File: src/rtl/pipe_pkg.sv
// Shared pipeline definitions: fetch FSM encoding, bubble instruction, PC step
// and the IF/ID payload layout.
package pipe_pkg;

  localparam logic [1:0] ST_BOOT  = 2'd0;
  localparam logic [1:0] ST_FETCH = 2'd1;
  localparam logic [1:0] ST_HOLD  = 2'd2;

  localparam logic [31:0] NOP_INSTR = 32'h0000_0000;
  localparam logic [31:0] PC_STEP   = 32'd4;

  typedef struct packed {
    logic [31:0] pc;
    logic [31:0] instr;
    logic        valid;
  } if_id_t;

  function automatic logic [31:0] align_pc(input logic [31:0] pc);
    return pc & ~32'd3;
  endfunction

endpackage

File: src/rtl/if_id_reg.sv
// IF/ID pipeline register. Bubble wins over load; with neither it holds.
module if_id_reg
  import pipe_pkg::*;
#(
  parameter logic [31:0] BUBBLE_INSTR = 32'h0000_0000
) (
  input  logic        clk,
  input  logic        rst_n,
  input  logic        load_i,
  input  logic        bubble_i,
  input  logic [31:0] pc_i,
  input  logic [31:0] instr_i,
  output logic [31:0] pc_o,
  output logic [31:0] instr_o,
  output logic        valid_o
);

  if_id_t entry_q;
  if_id_t entry_d;

  always_comb begin
    entry_d = entry_q;
    if (bubble_i) begin
      entry_d = '{pc: 32'd0, instr: BUBBLE_INSTR, valid: 1'b0};
    end else if (load_i) begin
      entry_d = '{pc: pc_i, instr: instr_i, valid: 1'b1};
    end else begin
      entry_d = entry_q;
    end
  end

  always_ff @(posedge clk or negedge rst_n) begin
    if (!rst_n) begin
      entry_q <= '{pc: 32'd0, instr: BUBBLE_INSTR, valid: 1'b0};
    end else begin
      entry_q <= entry_d;
    end
  end

  assign pc_o    = entry_q.pc;
  assign instr_o = entry_q.instr;
  assign valid_o = entry_q.valid;

endmodule

File: src/rtl/fetch_pc_stage.sv
// Fetch stage: PC register, instruction-memory request FSM, stall/hold buffer
// and saturating lost-cycle counter, feeding the IF/ID register.
module fetch_pc_stage
  import pipe_pkg::*;
#(
  parameter logic [31:0] RESET_PC  = 32'h0000_0000,
  parameter logic [31:0] NOP_INSTR = pipe_pkg::NOP_INSTR,
  parameter int          CNT_W     = 16
) (
  input  logic             clk,
  input  logic             rst_n,
  input  logic [31:0]      next_pc_i,
  input  logic             redirect_i,
  input  logic             stall_i,
  input  logic [31:0]      imem_rdata_i,
  input  logic             imem_ready_i,
  output logic             imem_req_o,
  output logic [31:0]      imem_addr_o,
  output logic [31:0]      pc_o,
  output logic [31:0]      pc_plus4_o,
  output logic [31:0]      if_id_pc_o,
  output logic [31:0]      if_id_instr_o,
  output logic             if_id_valid_o,
  output logic [CNT_W-1:0] stall_cnt_o
);

  logic [1:0]       state_q, state_d;
  logic [31:0]      pc_q, pc_d;
  logic [31:0]      hold_q, hold_d;
  logic [CNT_W-1:0] cnt_q, cnt_d;
  logic             load_s, bubble_s;
  logic [31:0]      load_instr_s;
  logic [CNT_W-1:0] cnt_inc_s;

  assign cnt_inc_s = (cnt_q == {CNT_W{1'b1}}) ? cnt_q
                                              : cnt_q + {{(CNT_W-1){1'b0}}, 1'b1};

  // Redirect overrides any in-flight data, including a buffered word in HOLD.
  always_comb begin
    state_d      = state_q;
    pc_d         = pc_q;
    hold_d       = hold_q;
    cnt_d        = cnt_q;
    load_s       = 1'b0;
    bubble_s     = 1'b0;
    load_instr_s = imem_rdata_i;
    case (state_q)
      ST_BOOT: begin
        state_d = ST_FETCH;
      end
      ST_FETCH: begin
        if (redirect_i) begin
          pc_d     = align_pc(next_pc_i);
          bubble_s = 1'b1;
          hold_d   = 32'd0;
        end else if (!stall_i && imem_ready_i) begin
          load_s = 1'b1;
          pc_d   = align_pc(next_pc_i);
        end else if (!stall_i) begin
          bubble_s = 1'b1;
          cnt_d    = cnt_inc_s;
        end else if (imem_ready_i) begin
          hold_d  = imem_rdata_i;
          state_d = ST_HOLD;
          cnt_d   = cnt_inc_s;
        end else begin
          cnt_d = cnt_inc_s;
        end
      end
      ST_HOLD: begin
        if (redirect_i) begin
          pc_d     = align_pc(next_pc_i);
          bubble_s = 1'b1;
          hold_d   = 32'd0;
          state_d  = ST_FETCH;
        end else if (stall_i) begin
          cnt_d = cnt_inc_s;
        end else begin
          load_s       = 1'b1;
          load_instr_s = hold_q;
          pc_d         = align_pc(next_pc_i);
          state_d      = ST_FETCH;
        end
      end
      default: begin
        state_d = ST_BOOT;
      end
    endcase
  end

  always_ff @(posedge clk or negedge rst_n) begin
    if (!rst_n) begin
      state_q <= ST_BOOT;
      pc_q    <= align_pc(RESET_PC);
      hold_q  <= 32'd0;
      cnt_q   <= {CNT_W{1'b0}};
    end else begin
      state_q <= state_d;
      pc_q    <= pc_d;
      hold_q  <= hold_d;
      cnt_q   <= cnt_d;
    end
  end

  if_id_reg #(.BUBBLE_INSTR(NOP_INSTR)) u_if_id (
    .clk      (clk),
    .rst_n    (rst_n),
    .load_i   (load_s),
    .bubble_i (bubble_s),
    .pc_i     (pc_q),
    .instr_i  (load_instr_s),
    .pc_o     (if_id_pc_o),
    .instr_o  (if_id_instr_o),
    .valid_o  (if_id_valid_o)
  );

  assign pc_o        = pc_q;
  assign imem_addr_o = pc_q;
  assign pc_plus4_o  = pc_q + PC_STEP;
  assign imem_req_o  = (state_q == ST_FETCH);
  assign stall_cnt_o = cnt_q;

endmodule

File: config.mk
export PLATFORM = asap7
export DESIGN_NAME = fetch_pc_stage
export DESIGN_NICKNAME = d
export VERILOG_FILES = /design/src/rtl/pipe_pkg.sv /design/src/rtl/if_id_reg.sv /design/src/rtl/fetch_pc_stage.sv
export SDC_FILE = /design/constraint.sdc
export NUM_CORES = 1
export LEC_CHECK = 0
export BUFFER_PORTS_ARGS = -buffer_cell BUFx2_ASAP7_75t_R
export CAP_MARGIN = 20
export CORE_UTILIZATION = 45
export CORNER = BC
export DETAILED_ROUTE_END_ITERATION = 12
export GPL_TIMING_DRIVEN = 0
export PLACE_DENSITY = 0.71
export SYNTH_ARGS = -nofsm -noshare
export SYNTH_HDL_FRONTEND = slang
export SYNTH_SLANG_ARGS = --single-unit
export TNS_END_PERCENT = 30
File: constraint.sdc
# times in ps, capacitances in fF
create_clock -name clk -period 480 [get_ports clk]
set_clock_uncertainty 5 [all_clocks]
set_input_delay 24 -clock clk [delete_from_list [all_inputs] [get_ports clk]]
set_output_delay 24 -clock clk [all_outputs]
set_load 3 [all_outputs]
File: asap7_excerpts/config.mk
# Some lines of asap7/config.mk
# A value set with ?= is a default, which the design's own settings replace.
export DONT_USE_CELLS          = *x1p*_ASAP7* *xp*_ASAP7*
export DONT_USE_CELLS          += SDF* ICG*
export IO_PLACER_H             ?= M4
export IO_PLACER_V             ?= M5
export MIN_ROUTING_LAYER       ?= M2
export MIN_CLK_ROUTING_LAYER   ?= M4
export MAX_ROUTING_LAYER       ?= M7
File: asap7_excerpts/tech.lef
# Some lines of asap7/lef/asap7_tech_1x_201209.lef
LAYER M2
  TYPE ROUTING ;
  DIRECTION HORIZONTAL ;
  WIDTH 0.018 ;
  PITCH 0.045 0.036 ;
END M2
LAYER M3
  TYPE ROUTING ;
  DIRECTION VERTICAL ;
  PITCH 0.036 ;
  WIDTH 0.018 ;
END M3
LAYER M4
  TYPE ROUTING ;
  DIRECTION HORIZONTAL ;
  PITCH 0.048 ;
  WIDTH 0.024 ;
END M4
LAYER M5
  TYPE ROUTING ;
  DIRECTION VERTICAL ;
  PITCH 0.048 ;
  WIDTH 0.024 ;
END M5
LAYER M6
  TYPE ROUTING ;
  DIRECTION HORIZONTAL ;
  PITCH 0.064 ;
  WIDTH 0.032 ;
END M6
LAYER M7
  TYPE ROUTING ;
  DIRECTION VERTICAL ;
  PITCH 0.064 ;
  WIDTH 0.032 ;
  TYPE ROUTING ;
  DIRECTION VERTICAL ;
END M7
# Some lines of asap7/lef/asap7sc7p5t_28_R_1x_220121a.lef
SITE asap7sc7p5t
  CLASS CORE ;
  SIZE 0.054 BY 0.270 ;
END asap7sc7p5t
File: asap7_excerpts/setRC.tcl
# Some lines of asap7/setRC.tcl
# kohm/um and fF/um, for estimates until the routed wires are extracted.
set_layer_rc -layer M2 -resistance 4.62311E-02 -capacitance 1.84542E-01
set_layer_rc -layer M3 -resistance 3.63251E-02 -capacitance 1.53955E-01
set_layer_rc -layer M4 -resistance 2.03083E-02 -capacitance 1.89434E-01
set_layer_rc -layer M5 -resistance 1.93005E-02 -capacitance 1.71593E-01
set_layer_rc -layer M6 -resistance 1.18619E-02 -capacitance 1.76146E-01
set_layer_rc -layer M7 -resistance 1.25311E-02 -capacitance 1.47030E-01
set_wire_rc -signal -resistance 3.23151E-02 -capacitance 1.73323E-01
set_wire_rc -clock -resistance 5.13971E-02 -capacitance 1.44549E-01
File: asap7_excerpts/cells.lib
/* An excerpt, not the whole library; the values are those that the flow read. Cells: for some kinds
   of gate, the type with the most total area after synthesis of the first run. It also covers part
   of the worst setup path after synthesis of the first run. Delay tables are given for some arcs of
   that path. All files have the units and conditions of the first. Other cells, attributes and
   tables are omitted. */
/* asap7/lib/NLDM/asap7sc7p5t_INVBUF_RVT_FF_nldm_220122.lib.gz */
library (asap7sc7p5t_INVBUF_RVT_FF_nldm_211120) {
  delay_model : table_lookup;
  capacitive_load_unit (1,ff);
  leakage_power_unit : "1pW";
  time_unit : "1ps";
  voltage_unit : "1V";
  nom_temperature : 0;
  nom_voltage : 0.77;
  operating_conditions (PVT_0P77V_0C) {
    process : 1;
    temperature : 0;
    voltage : 0.77;
  }
  cell (BUFx2_ASAP7_75t_R) {
    area : 0.0729;
    leakage_power () {
      value : 86.9786;
    }
    pin (Y) {
      direction : output;
      function : "A";
    }
    pin (A) {
      direction : input;
      capacitance : 0.577042;
    }
  }
  cell (INVx1_ASAP7_75t_R) {
    area : 0.04374;
    leakage_power () {
      value : 32.6162;
    }
    pin (Y) {
      direction : output;
      function : "!A";
    }
    pin (A) {
      direction : input;
      capacitance : 0.683716;
    }
  }
}
/* asap7/lib/NLDM/asap7sc7p5t_OA_RVT_FF_nldm_211120.lib.gz */
library (asap7sc7p5t_OA_RVT_FF_nldm_211120) {
  cell (OAI22x1_ASAP7_75t_R) {
    area : 0.1458;
    leakage_power () {
      value : 120.078;
    }
    pin (Y) {
      direction : output;
      function : "(!A1 * !A2) + (!B1 * !B2)";
    }
    pin (A1) {
      direction : input;
      capacitance : 1.19764;
    }
    pin (A2) {
      direction : input;
      capacitance : 1.33519;
    }
    pin (B1) {
      direction : input;
      capacitance : 1.10439;
    }
    pin (B2) {
      direction : input;
      capacitance : 1.24926;
    }
  }
}
/* asap7/lib/NLDM/asap7sc7p5t_SIMPLE_RVT_FF_nldm_211120.lib.gz */
library (asap7sc7p5t_SIMPLE_RVT_FF_nldm_250407) {
  lu_table_template (delay_template_7x7) {
    variable_1 : input_net_transition;
    variable_2 : total_output_net_capacitance;
  }
  cell (OR3x1_ASAP7_75t_R) {
    area : 0.08748;
    cell_leakage_power : 72.8067;
    leakage_power () {
      value : 72.8067;
    }
    pin (Y) {
      direction : output;
      function : "(A) + (B) + (C)";
    }
    pin (A) {
      direction : input;
      capacitance : 0.653695;
    }
    pin (B) {
      direction : input;
      capacitance : 0.613187;
    }
    pin (C) {
      direction : input;
      capacitance : 0.646268;
    }
  }
  cell (OR3x2_ASAP7_75t_R) {
    area : 0.10206;
    pin (Y) {
      direction : output;
      function : "(A) + (B) + (C)";
      timing () {
        related_pin : "A";
        timing_sense : positive_unate;
        timing_type : combinational;
        cell_fall (delay_template_7x7) {
          index_1 ("5, 10, 20, 40, 80, 160, 320");
          index_2 ("1.44, 2.88, 5.76, 11.52, 23.04, 46.08, 92.16");
          values ( \
            "22.7368, 25.6574, 30.3851, 38.3175, 52.4881, 79.5631, 133.181", \
            "23.9562, 26.8677, 31.597, 39.5291, 53.6926, 80.7688, 134.41", \
            "26.8068, 29.7121, 34.4338, 42.3575, 56.557, 83.638, 137.268", \
            "32.2855, 35.246, 39.9826, 47.9098, 62.1098, 89.1965, 142.821", \
            "40.2805, 43.2826, 48.1743, 56.2906, 70.7073, 97.8667, 151.453", \
            "52.152, 55.3652, 60.4281, 68.5809, 82.9737, 110.359, 164.051", \
            "70.3984, 73.9392, 79.4132, 87.9408, 102.48, 129.606, 183.379" \
          );
        }
      }
    }
    pin (A) {
      direction : input;
      capacitance : 0.654571;
    }
    pin (B) {
      direction : input;
      capacitance : 0.613134;
    }
    pin (C) {
      direction : input;
      capacitance : 0.643408;
    }
  }
}
/* asap7/lib/NLDM/asap7sc7p5t_SEQ_RVT_FF_nldm_220123.lib */
library (asap7sc7p5t_SEQ_RVT_FF_nldm_220123) {
  lu_table_template (delay_template_7x7) {
    variable_1 : input_net_transition;
    variable_2 : total_output_net_capacitance;
  }
  cell (DFFASRHQNx1_ASAP7_75t_R) {
    area : 0.37908;
    leakage_power () {
      value : 190.671;
    }
    pin (QN) {
      direction : output;
      function : "IQN";
      timing () {
        related_pin : "CLK";
        timing_sense : non_unate;
        timing_type : rising_edge;
        cell_fall (delay_template_7x7) {
          index_1 ("5, 10, 20, 40, 80, 160, 320");
          index_2 ("0.72, 1.44, 2.88, 5.76, 11.52, 23.04, 46.08");
          values ( \
            "36.5224, 40.4407, 46.7566, 56.3899, 71.9257, 99.6584, 153.253", \
            "38.0546, 41.9779, 48.2945, 57.9249, 73.4601, 101.169, 154.744", \
            "40.8568, 44.7739, 51.0991, 60.73, 76.2625, 103.966, 157.508", \
            "45.0069, 48.9207, 55.2367, 64.8754, 80.4174, 108.155, 161.747", \
            "50.5199, 54.4289, 60.7485, 70.3828, 85.9414, 113.695, 167.257", \
            "57.7569, 61.6462, 67.9493, 77.5765, 93.1119, 120.851, 174.49", \
            "66.8251, 70.6945, 76.9778, 86.5942, 102.135, 129.85, 183.41" \
          );
        }
      }
    }
    pin (CLK) {
      direction : input;
      capacitance : 0.503152;
    }
    pin (D) {
      direction : input;
      capacitance : 0.623429;
    }
    pin (RESETN) {
      direction : input;
      capacitance : 0.802909;
    }
    pin (SETN) {
      direction : input;
      capacitance : 1.16446;
    }
    ff (IQN,IQNN) {
      clear : "!SETN";
      clocked_on : "CLK";
      next_state : "!D";
      preset : "!RESETN";
    }
  }
}
-- After elaboration in Yosys (flattened, before gate mapping)
Index checks and enable logic that the tools add are counted.
- flip-flop bits (word level): 147
- input bits: 69
- output and inout bits: 178
- logic and storage cells: 71
- add/sub/neg operators: 2
- eq/ne operators: 15
- muxes and demuxes: 38
- reduce and logical (&&, ||, !) cells: 9
- operators with widths (kind ; number):
    2-to-1 mux 32 bit ; 12
    2-to-1 mux 65 bit ; 2
    one-hot mux 32 bit (2 select lines) ; 2
    2-to-1 mux 16 bit ; 5
    adder 32 x 3 -> 32 bit, second input constant ; 1
    one-hot mux 16 bit (2 select lines) ; 1
    adder 16 x 1 -> 16 bit, second input constant ; 1
    == test 16 bit, second input constant ; 1
    AND reduction 5 bit ; 3
    inequality test 2 bit, second input constant ; 7
    2-to-1 mux 2 bit ; 6
    inequality test 3 bit, second input constant ; 4
    2-to-1 mux 1 bit ; 7
    one-hot mux 2 bit (3 select lines) ; 1
    one-hot mux 1 bit (2 select lines) ; 2
    nonzero test 2 bit ; 2
    inequality test 3 x 2 -> 1 bit, second input constant ; 1
    AND reduction 3 bit ; 1
    == test 2 x 1 -> 1 bit, second input constant ; 1
    == test 2 bit, second input constant ; 1
    logical NOT 2 bit ; 1
    logical AND 1 bit ; 1
    logical NOT 1 bit ; 1

-- Logic depth before layout (Yosys ltp)
Gate-level depths: netlist of the first run.
- depth after elaboration: 7
- depth in mapped cells: 7
- gate-level depth less buffers: 5

-- Modules after synthesis
From an unflattened synthesis of the first run, not the netlist that was laid out.
- cells, all modules: 895
- area total of the unflattened synthesis: 118.740 um2
- modules (own cells, without submodules) (module ; times used ; cells an instance ; area each (um2) ; seq. area each (um2)):
    fetch_pc_stage ; 1 ; 549 ; 70.903 ; 30.326
    if_id_reg ; 1 ; 346 ; 47.837 ; 24.640

-- Worst setup path after synthesis of the first run
OpenSTA, ideal clock, no wires.
- kind: reg-to-output
- start: register pc_q[2] (netlist: imem_addr_o[2])
- end: output port pc_plus4_o[31]
- arrival: 226.8 ps
- data required time: 451.0 ps
- setup slack: 224.2 ps
- stages on the path, launching flop included: 6
- buffers on the path: 0
- cell sequence: DFFASRHQNx1 -> OR5x1 -> OR3x2 -> OR3x2 -> OR5x1 -> XNOR2x1
- word-level cells in the longest chain between the ends: 1
- RTL lines (element ; RTL line ; text):
    start, declared ; fetch_pc_stage.sv:28 ; logic [31:0] pc_q, pc_d;
    start signal, assigned ; fetch_pc_stage.sv:94 ; pc_q <= align_pc(RESET_PC);
    start signal, assigned ; fetch_pc_stage.sv:99 ; pc_q <= pc_d;
    adder 32 x 3 -> 32 bit ; fetch_pc_stage.sv:119 ; assign pc_plus4_o = pc_q + PC_STEP;
    end, declared ; fetch_pc_stage.sv:20 ; output logic [31:0] pc_plus4_o,
Every way passes these cells.

-- Worst setup path after layout of the first run
Same ends and word-level chain as after synthesis.

-- Cells and area after synthesis of the first run, for the excerpt's cell types
- instances and area (library cell ; number ; total area (um2)):
    DFFASRHQNx1 ; 143 ; 54.208
    OAI22x1 ; 62 ; 9.040
    INVx1 ; 149 ; 6.517
    BUFx2 ; 81 ; 5.905
    OR3x1 ; 45 ; 3.937
    OR3x2 ; 2 ; 0.204
    other types (27) ; 282 ; 29.014
    total ; 764 ; 108.825

-- Cell delays on the worst setup path before layout of the first run
OpenSTA, ideal clock, no wires.
- kind: reg-to-output
- launch clock arrival: 0.0 ps
- arcs (library cell ; pins ; edges ; input slew (ps) ; load capacitance (fF) ; cell delay (ps)):
    DFFASRHQNx1 ; CLK -> QN ; rise -> fall ; 0.0 ; 7.13 ; 58.6
    OR5x1 ; A -> Y ; fall -> fall ; 46.7 ; 2.10 ; 40.2
    OR3x2 ; B -> Y ; fall -> fall ; 19.1 ; 5.61 ; 34.4
    OR3x2 ; A -> Y ; fall -> fall ; 20.9 ; 5.47 ; 34.2
    OR5x1 ; D -> Y ; fall -> fall ; 20.4 ; 1.70 ; 37.8
    XNOR2x1 ; B -> Y ; fall -> fall ; 16.9 ; 3.00 ; 21.7
- arrival: 226.8 ps
- data required time: 451.0 ps
- setup slack: 224.2 ps

==> results of run 1 <==
## area by class of cell
class | instances | area (µm²)
timing repair buffer | 372 | 27.6
inverter | 149 | 6.52
clock inverter | 8 | 0.700
fill | 1350 | 87.4
clock buffer | 21 | 4.08
buffer | 81 | 5.90
tap | 114 | 3.32
multi-input combinational | 389 | 42.1
tie | 151 | 6.60
sequential | 143 | 54.2
## routing by layer
layer  vias to the layer above  GRT usage  routed length [µm]
M5                           0     0.0374                 132
M6                           0          0                   0
M2                        4763      0.234                 934
M4                         154     0.0341                 310
M7                           -          0                   0
M1                        3379          -                   -
M3                         642      0.210                1290
## state kept, by name, indices dropped and copies added, names as in the netlist
signal and flops:
u_if_id.instr_o 32, u_if_id.pc_o 30, hold_q 32, u_if_id.valid_o 1
state_q 2, imem_addr_o 30, stall_cnt_o 16
## what timing repair did
| action | CTS | global route |
|---|---|---|
| hold endpoints to repair | 131 | 1 |
| hold buffers | 135 | 1 |
| setup buffers | 0 | 0 |
## worst paths after layout
check	from	endpoint	slack, ps
min reg2reg	imem_addr_o[31]$_DFFE_PN0P_	u_if_id.pc_o[31]$_DFFE_PN0P_	32
min in group asynchronous	rst_n	u_if_id.instr_o[28]$_DFFE_PN0P_	6
max in group asynchronous	rst_n	imem_addr_o[16]$_DFFE_PN0P_	408
max	imem_addr_o[2]$_DFFE_PN0P_	pc_plus4_o[31]	134
max reg2reg	state_q[0]$_DFFE_PN0P_	imem_addr_o[18]$_DFFE_PN0P_	233
min	imem_rdata_i[9]	hold_q[9]$_DFFE_PN0P_	3
## through the flow
stage	area, µm²	util	instances
floorplan	115	-	913
global placement	136	0.569	1261
detailed placement	136	0.572	1263
CTS	151	0.633	1427
global route	151	0.633	1428
finish	151	0.633	1428
## cells in the final DEF (no fill, tap or decap), types with 33 or more instances in the layout
cell,n
BUFx2,451
INVx1,149
DFFASRHQNx1,143
TIEHIx1,143
OA21x2,64
OAI22x1,62
OR3x1,45
AO21x1,40
AND3x1,39
NAND2x1,33
## report_power, final
group / switching (mW) / internal [mW] / total [mW]
combinational: 0.294 / 0.257 / 0.550
sequential: 0.0690 / 0.425 / 0.494
clock: 0.183 / 0.247 / 0.429
total: 0.546 / 0.929 / 1.47
## critical path: cells and delay by family, from the launching register on
kind,cells,cell delay (ps)
xor+xnor,1,18
buf+inv,1,18
flops,1,58
simple gates,4,157
## cell families after synthesis
logic type	count (synthesis)	synth area share
compound gates	189	0.202
xor+xnor	28	0.0417
simple gates	172	0.144
buf+inv	230	0.114
flops	143	0.498
other cells	2	0.000804
==> results_dict.tcl, run 1 <==
set metrics [dict create \
    rows 57 \
    hold_viol_final 0 \
    synth_area_leader_cell "DFFASRHQNx1" \
    power.leakage_nw 74.3 \
    drt_iter0_markers 141 \
    netlist_instances 764 \
    synth_common_cells "149 x INVx1, 143 x DFFASRHQNx1, 81 x BUFx2" \
    final_layout_size_suffix_gt1_frac 0.453 \
    grt_pass1_wl_mm 4.13 \
    syn_avg_cell_area_um2 0.142 \
    synth.area.top_cells "DFFASRHQNx1 50%, OAI22x1 8.3%, OA21x2 6.0%" \
    ys_seq_area_frac 0.498 \
    cp_cell_sequence "OR5x1 > OR3x2 > OR3x2 > OR5x1 > XNOR2x1 > BUFx2" \
    tns_ps 0 \
    synth_top_area_frac 0.498 \
    dp_hpwl_mm 1.96 \
    max_freq_ghz 2.89 \
    slew_viol_final 0 \
    maxCapViolCount 0 \
    cp-end-kind "primary output" \
    fp.dieArea_um2 308 \
    start_kind "flip-flop" \
    max-vdd-ir-drop_mv 3.60 \
    worst_pin_slew_ps 126 \
    powerDensity_mw_per_mm2 9760 \
    clkSlewWorstSetupHoldPaths_ps 12 \
    pre_cts_slack_ps 201 \
    crit_path_top_delay_cell "DFFASRHQNx1" \
    critPathMaxStageDelay_ps 58 \
    crit_arrival_ps 317 \
    synth_area_um2 109 \
    clock_path_buffers 2 \
    synth_most_common_cell "INVx1" \
    rsz0062_at_grt "no" \
    finalCritPeriodShare 0.721 \
    path_max_fanout 7 \
    synth_cell_types 33 \
    io_pins 247 \
    clock_latency_ps 62 \
    grt_max_degree 57 \
    drt_wl_total_mm 2.67 \
    wire_per_inst_um 1.87 \
    die_x_um 17.6 \
    h-tree-depth 4 \
    grt.overflow.total 0 \
    power_mw 1.47 \
    die_h_um 17.6 \
    status "finished, final reports clean" \
    num_antenna_cells 0 \
    fin_ws_ps 134 \
    vias_per_cell 6.26 \
    numCtsBuffers 17 \
    critical_path_class "flip-flop to primary output" \
    required_ps 451 \
    cts_tree "done" \
    areaGrowthSynthToFinish_pct 38.8 \
    hold_path_class "input pin to flip-flop" \
    finalCriticalPeriod_ps 346 \
    yosys_register_bits 143 \
    io_buffers 234 \
    clockRootBuffer "BUFx4" \
    finalSetupViolCount 0 \
    initial_core_util 0.456 \
    route.vias.total 8938 \
    r2r_cells 7 \
    hold-worst-slack_ps 2.90 \
    synthArstFlopShare 1.00 \
    grt_pass1_vias 8400 \
    relSlewSlack 0.608 \
    holdPathStages 5 \
    synth_warnings 1 \
    final_antenna_net_count 0 \
    first_pass_iters 4 \
    post_cts_resized 0 \
    nets 1373 \
    core-area_um2 239 \
    synthFlopType "DFFASRHQNx1" \
    drc_errors 0 \
    gp_congestion 0.554 \
    grt_usage 0.105 \
    cts_num_sinks 143 \
]
Note: power is estimated with default switching activity, not from simulation.
==> run 2, diff against run 1 <==
PLACE_DENSITY = 0.74   (was 0.71)
clock period = 280 ps   (was 480 ps; I/O delays follow)
==> run 2 against run 1 <==
Against the previous run:
- the run now ends with negative setup slack unresolved
- final cell count is 8.4% higher
- critical path depth is 1 higher
- sequential share of layout area is 2.2 points lower
- hold slack worse by 0.94 ps
==> results_dict.tcl, run 2 (synthesis results as in run 1) <==
set metrics [dict create \
    worst_pin_slew_ps 149 \
    route.vias.total 9696 \
    dp_hpwl_mm 1.95 \
    h-tree-depth 4 \
    io_buffers 234 \
    r2r-start "state_q[0]$_DFFE_PN0P_" \
    grt_pass1_vias 9109 \
    maxCapViolCount 0 \
    grt.overflow.total 0 \
    initial_core_util 0.456 \
    cp-end-kind "primary output" \
    hp-start "imem_rdata_i[31]" \
    relSlewSlack 0.536 \
    cts_num_sinks 143 \
    status "finished with violations" \
    die_h_um 17.6 \
    max_freq_ghz 3.32 \
    core-area_um2 239 \
    critical_path_class "flip-flop to primary output" \
    rows 57 \
    areaGrowthSynthToFinish_pct 48.0 \
    clkPwrFrac 0.291 \
    path_max_fanout 5 \
    cp_cell_sequence "OR5x1 > OR3x2 > OR3x2 > BUFx6f > OR3x1 > XNOR2x2 > BUFx6f" \
    cts_tree "done" \
    final_antenna_net_count 0 \
    final_layout_size_suffix_gt1_frac 0.499 \
    r2r-end "imem_addr_o[4]$_DFFE_PN0P_" \
    fin_ws_ps -21.0 \
    r2r_cells 8 \
    violations "negative setup slack" \
    critPathMaxStageDelay_ps 43 \
    first_pass_iters 4 \
    holdPathStages 6 \
    fill_cells 1172 \
    vias_per_cell 6.26 \
    switchingPower_mw 0.957 \
    numCtsBuffers 17 \
    rsz0062_at_grt "yes" \
    grt_usage 0.112 \
    hold_path_class "input pin to flip-flop" \
    final_cell_mix "535 x BUFx2, 149 x INVx1, 143 x DFFASRHQNx1, 143 x TIEHIx1, 64 x OA21x2" \
    hold_path_end "u_if_id.instr_o[31]$_DFFE_PN0P_" \
    crit_arrival_ps 282 \
    io_pins 247 \
    hold_viol_final 0 \
    crit_path_top_delay_cell "DFFASRHQNx1" \
    grt_pass1_wl_mm 4.46 \
    drt_wl_total_mm 2.84 \
    worstSetupStartpoint "imem_addr_o[6]$_DFFE_PN0P_" \
    r2r_slack_ps 33 \
    drt_iter0_markers 179 \
    clock_latency_ps 62 \
    num_antenna_cells 0 \
    powerDensity_mw_per_mm2 16400 \
    finalCriticalPeriod_ps 301 \
    die_x_um 17.6 \
    finalCritPeriodShare 1.08 \
    final_cell_count_no_fill 1548 \
    final_common_cell "BUFx2" \
    clkSlewWorstSetupHoldPaths_ps 13 \
    slew_viol_final 0 \
    hold-worst-slack_ps 1.96 \
    p_sw_frac 0.362 \
    power.leakage_nw 82.8 \
    required_ps 261 \
    pwr-share-seq 0.315 \
    grt_max_degree 60 \
    internal_power_mw 1.69 \
    clock_path_buffers 2 \
    wire_per_inst_um 1.83 \
    drc_errors 0 \
    combPwrFrac 0.394 \
    clockRootBuffer "BUFx4" \
    max-vdd-ir-drop_mv 5.57 \
    finalSetupViolCount 17 \
    dp.cells 1263 \
    fp.dieArea_um2 308 \
    gp_congestion 0.564 \
    nets 1491 \
    start_kind "flip-flop" \
]
==> run 2: changes by cell type in the layout (fill, tap and decap cells not counted), sizes merged <==
cell	before	now
BUF	474	595
INV	157	156
==> run 2: final cells by class <==
type / count / area [µm²] / area share
clock inverters: 7 / 0.598 / 0.00371
repair buffers: 490 / 37.2 / 0.231
clock buffers: 24 / 4.51 / 0.0280
multi-input cells: 389 / 42.2 / 0.262
well taps: 114 / 3.32 / 0.0206
inverters: 149 / 6.52 / 0.0405
tie cells: 151 / 6.60 / 0.0410
flip-flops and latches: 143 / 54.2 / 0.337
plain buffers: 81 / 5.90 / 0.0367
==> run 2: worst max path at each step <==
stage | to | slack, ps | depth (start not counted)
global placement | pc_plus4_o[31] | 13 | 6
global route | pc_plus4_o[31] | -26 | 6
CTS | pc_plus4_o[31] | -19 | 6
floorplan | pc_plus4_o[31] | 34 | 5
detailed placement | pc_plus4_o[31] | 12 | 6
finish | pc_plus4_o[29] | -21 | 7
==> run 2: power groups by stage <==
stage,combinational [mW],clock [mW],sequential (mW)
floorplan,0.635,0,0.843
global placement,0.891,0,0.860
detailed placement,0.901,0,0.858
CTS,1.04,0.775,0.832
global route,1.08,0.799,0.840
finish,1.04,0.769,0.833
==> run 2: through the flow <==
step	setup WS (ps)	setup TNS (ps)	util	instance area, µm²	power, mW
after detailed placement	12.1	0	0.572	136	1.76
after global placement	13.1	0	0.569	136	1.75
after global routing	-26.5	-284	0.675	161	2.72
after floorplan	34.2	0	-	115	1.48
after CTS	-18.9	-150	0.675	161	2.64
final	-21.0	-175	0.675	161	2.64
==> run 2: per-layer routing <==
layer / routed length [µm] / track usage
M3: 1440 / 0.236
M4: 327 / 0.0319
M2: 950 / 0.248
M7: 0 / 0
M6: 0 / 0
M5: 120 / 0.0312
==> run 2: critical path, delay by kind of cell, from the launching register on <==
kind                   cells  cell delay [ps]
AND/OR/NAND/NOR            4              120
flip-flops                 1               43
buffers and inverters      2               30
XOR/XNOR                   1               22
==> run 2: timing repair <==
item / in CTS / in global routing
endpoints found under the hold margin: 137 / 1
setup buffers: 21 / 1
setup endpoints to repair: 19 / 18
hold buffers: 231 / 1
resized for setup: 23 / 0
pin swaps: 8 / 8
==> run 3, diff against run 2 <==
PLACE_DENSITY = 0.73   (was 0.74)
SYNTH_HIERARCHICAL = 1   (was not set)
SYNTH_MINIMUM_KEEP_SIZE = 0   (was not set)
==> run 3 against run 2 <==
Against the previous run:
- the run still ends with negative setup slack unresolved
- global-route usage is 0.36 points lower
- register-to-register slack better by 9 ps
- clock power is 7.8% lower
- hold slack worse by 1.0 ps
- combinational power hardly changed
- critical endpoint is now pc_plus4_o[20]
- largest power group unchanged
==> results_dict.tcl, run 3 <==
set metrics [dict create \
    status "finished with violations" \
    violations "negative setup slack" \
    synth_top_area_frac 0.463 \
    synth.area.top_cells "DFFASRHQNx1 46%, OA21x2 8.5%, NOR2x1 7.7%" \
    initial_core_util 0.460 \
    critical_path_class "flip-flop to primary output" \
    synth_common_cells "150 x INVx1, 145 x DFFASRHQNx1, 104 x NOR2x1" \
    fin_util 0.666 \
    numCtsBuffers 17 \
    synthFlopType "DFFASRHQNx1" \
    crit_path_top_delay_cell "DFFASRHQNx1" \
    final_antenna_net_count 0 \
    grt_pass1_vias 9637 \
    fill_cells 1343 \
    yosys_register_bits 145 \
    final_cell_mix "539 x BUFx2, 150 x INVx1, 145 x DFFASRHQNx1, 145 x TIEHIx1, 104 x NOR2x1" \
    clock_path_buffers 2 \
    worst_pin_slew_ps 142 \
    cp_cell_sequence "OR4x2 > OR4x2 > BUFx6f > OR3x2 > OR3x2 > XNOR2x1 > BUFx3" \
    finalCritPeriodShare 1.10 \
    finalCriticalPeriod_ps 307 \
    multiInputGateArea_um2 50.4 \
    internal_power_mw 1.60 \
    final_common_cell "BUFx2" \
    gp_congestion 0.573 \
    switchingPower_mw 0.941 \
    rows 59 \
    pwr-share-seq 0.319 \
    power_mw 2.54 \
    power.leakage_nw 94.3 \
    areaGrowthSynthToFinish_pct 44.8 \
    crit_arrival_ps 288 \
    final_layout_size_suffix_gt1_frac 0.530 \
    synth_area_um2 119 \
    wl_m2_mm 1.10 \
    netlist_instances 895 \
    path_max_fanout 6 \
    io_pins 247 \
    dp_hpwl_mm 2.05 \
    dr_wl_m3_mm 1.52 \
    drt_iter0_markers 166 \
    core-area_um2 258 \
    regArea_um2 55.0 \
    max_freq_ghz 3.26 \
    die_x_um 18.2 \
    grt_usage 0.108 \
    hold_viol_final 0 \
    fin_ws_ps -26.7 \
    die_h_um 18.2 \
    nets 1636 \
    cts_tree "done" \
    start_kind "flip-flop" \
    num_antenna_cells 0 \
    max-vdd-ir-drop_mv 7.34 \
    maxCapViolCount 0 \
    synthArstFlopShare 1.00 \
    clockRootBuffer "BUFx4" \
    h-tree-depth 4 \
    drc_errors 0 \
    pre_cts_slack_ps 13.3 \
    cts_num_sinks 145 \
    first_pass_iters 4 \
    clkPwrFrac 0.279 \
    fp.dieArea_um2 333 \
    clock_latency_ps 66 \
    wire_per_inst_um 1.79 \
    drt_wl_total_mm 3.04 \
    finalSetupViolCount 19 \
    synth_area_leader_cell "DFFASRHQNx1" \
    synth_most_common_cell "INVx1" \
    required_ps 261 \
    hold_path_class "input pin to flip-flop" \
    ys_seq_area_frac 0.463 \
    grt_pass1_wl_mm 4.76 \
    route.vias.total 10213 \
    combPwrFrac 0.403 \
    rsz0062_at_grt "yes" \
    cp-end-kind "primary output" \
    m4WireLength_um 278 \
    tns_ps -270 \
    slew_viol_final 0 \
    vias_per_cell 6.01 \
    clkSlewWorstSetupHoldPaths_ps 13 \
    critPathMaxStageDelay_ps 44 \
    grt_max_degree 60 \
    synth_warnings 33 \
    p_sw_frac 0.370 \
    hold-worst-slack_ps 0.951 \
    relSlewSlack 0.555 \
    syn_avg_cell_area_um2 0.133 \
    powerDensity_mw_per_mm2 14800 \
    io_buffers 238 \
    synth_cell_types 34 \
    grt.overflow.total 0 \
]
-- run 3: power groups by stage --
stage | sequential, mW | combinational, mW | clock [mW]
detailed placement | 0.829 | 0.869 | 0
global placement | 0.831 | 0.859 | 0
finish | 0.810 | 1.02 | 0.709
CTS | 0.808 | 1.01 | 0.714
global route | 0.816 | 1.06 | 0.741
floorplan | 0.817 | 0.613 | 0
-- run 3: final cells by class --
cell class / count / share of cell area
sequential: 145 / 0.320
multi-input combinational: 515 / 0.293
timing repair buffer: 503 / 0.223
buffer: 82 / 0.0404
tie: 153 / 0.0389
inverter: 150 / 0.0382
clock buffer: 20 / 0.0209
tap: 118 / 0.0200
clock inverter: 12 / 0.00594
-- run 3: stage by stage --
step	area, µm²	cells
2_1_floorplan	125	1045
3_3_place_gp	146	1401
3_5_place_dp	147	1403
4_1_cts	170	1679
5_1_grt	172	1698
6_report	172	1698
-- run 3: final timing paths --
| path | to | cells past startpoint | start | slack (ps) |
|---|---|---|---|---|
| worst min register to register | stall_cnt_o[15]$_DFFE_PN0P_ | 1 | stall_cnt_o[15]$_DFFE_PN0P_ | 38 |
| min in group asynchronous | imem_addr_o[25]$_DFFE_PN0P_ | 5 | rst_n | 2 |
| worst min-delay path | hold_q[1]$_DFFE_PN0P_ | 6 | imem_rdata_i[1] | 1 |
| max in group asynchronous | hold_q[25]$_DFFE_PN0P_ | 6 | rst_n | 207 |
| worst max register to register | u_if_id/pc_o[5]$_DFFE_PN0P_ | 8 | state_q[1]$_DFFE_PN0P_ | 42 |
| worst max-delay path | pc_plus4_o[20] | 7 | imem_addr_o[3]$_DFFE_PN0P_ | -27 |
-- run 3: repair_timing --
item / 4_1_cts / 5_1_grt
setup buffers: 13 / 3
pin swaps: 7 / 6
setup endpoints to repair: 20 / 20
hold endpoints to repair: 155 / 16
gates resized for setup: 29 / 1
hold buffers: 231 / 16
-- run 3: layer usage --
metal,track usage,share of wire,vias up
M1,-,-,3950
M3,0.218,0.50,735
M7,0,0,-
M6,0,0,0
M4,0.0255,0.091,181
M5,0.0375,0.048,0
M2,0.250,0.36,5347
-- run 3: cell families after synthesis --
family | share of synthesized area
simple gates | 0.223
buf+inv | 0.114
compound gates | 0.159
flops | 0.463
xor+xnor | 0.0394
other cells | 0.00111
-- run 3: worst max-delay path, delay by kind of cell (launching register included) --
kind	cells	cell delay, ps
buffers and inverters	2	34
XOR/XNOR	1	16
flip-flops	1	44
AND/OR/NAND/NOR	4	129
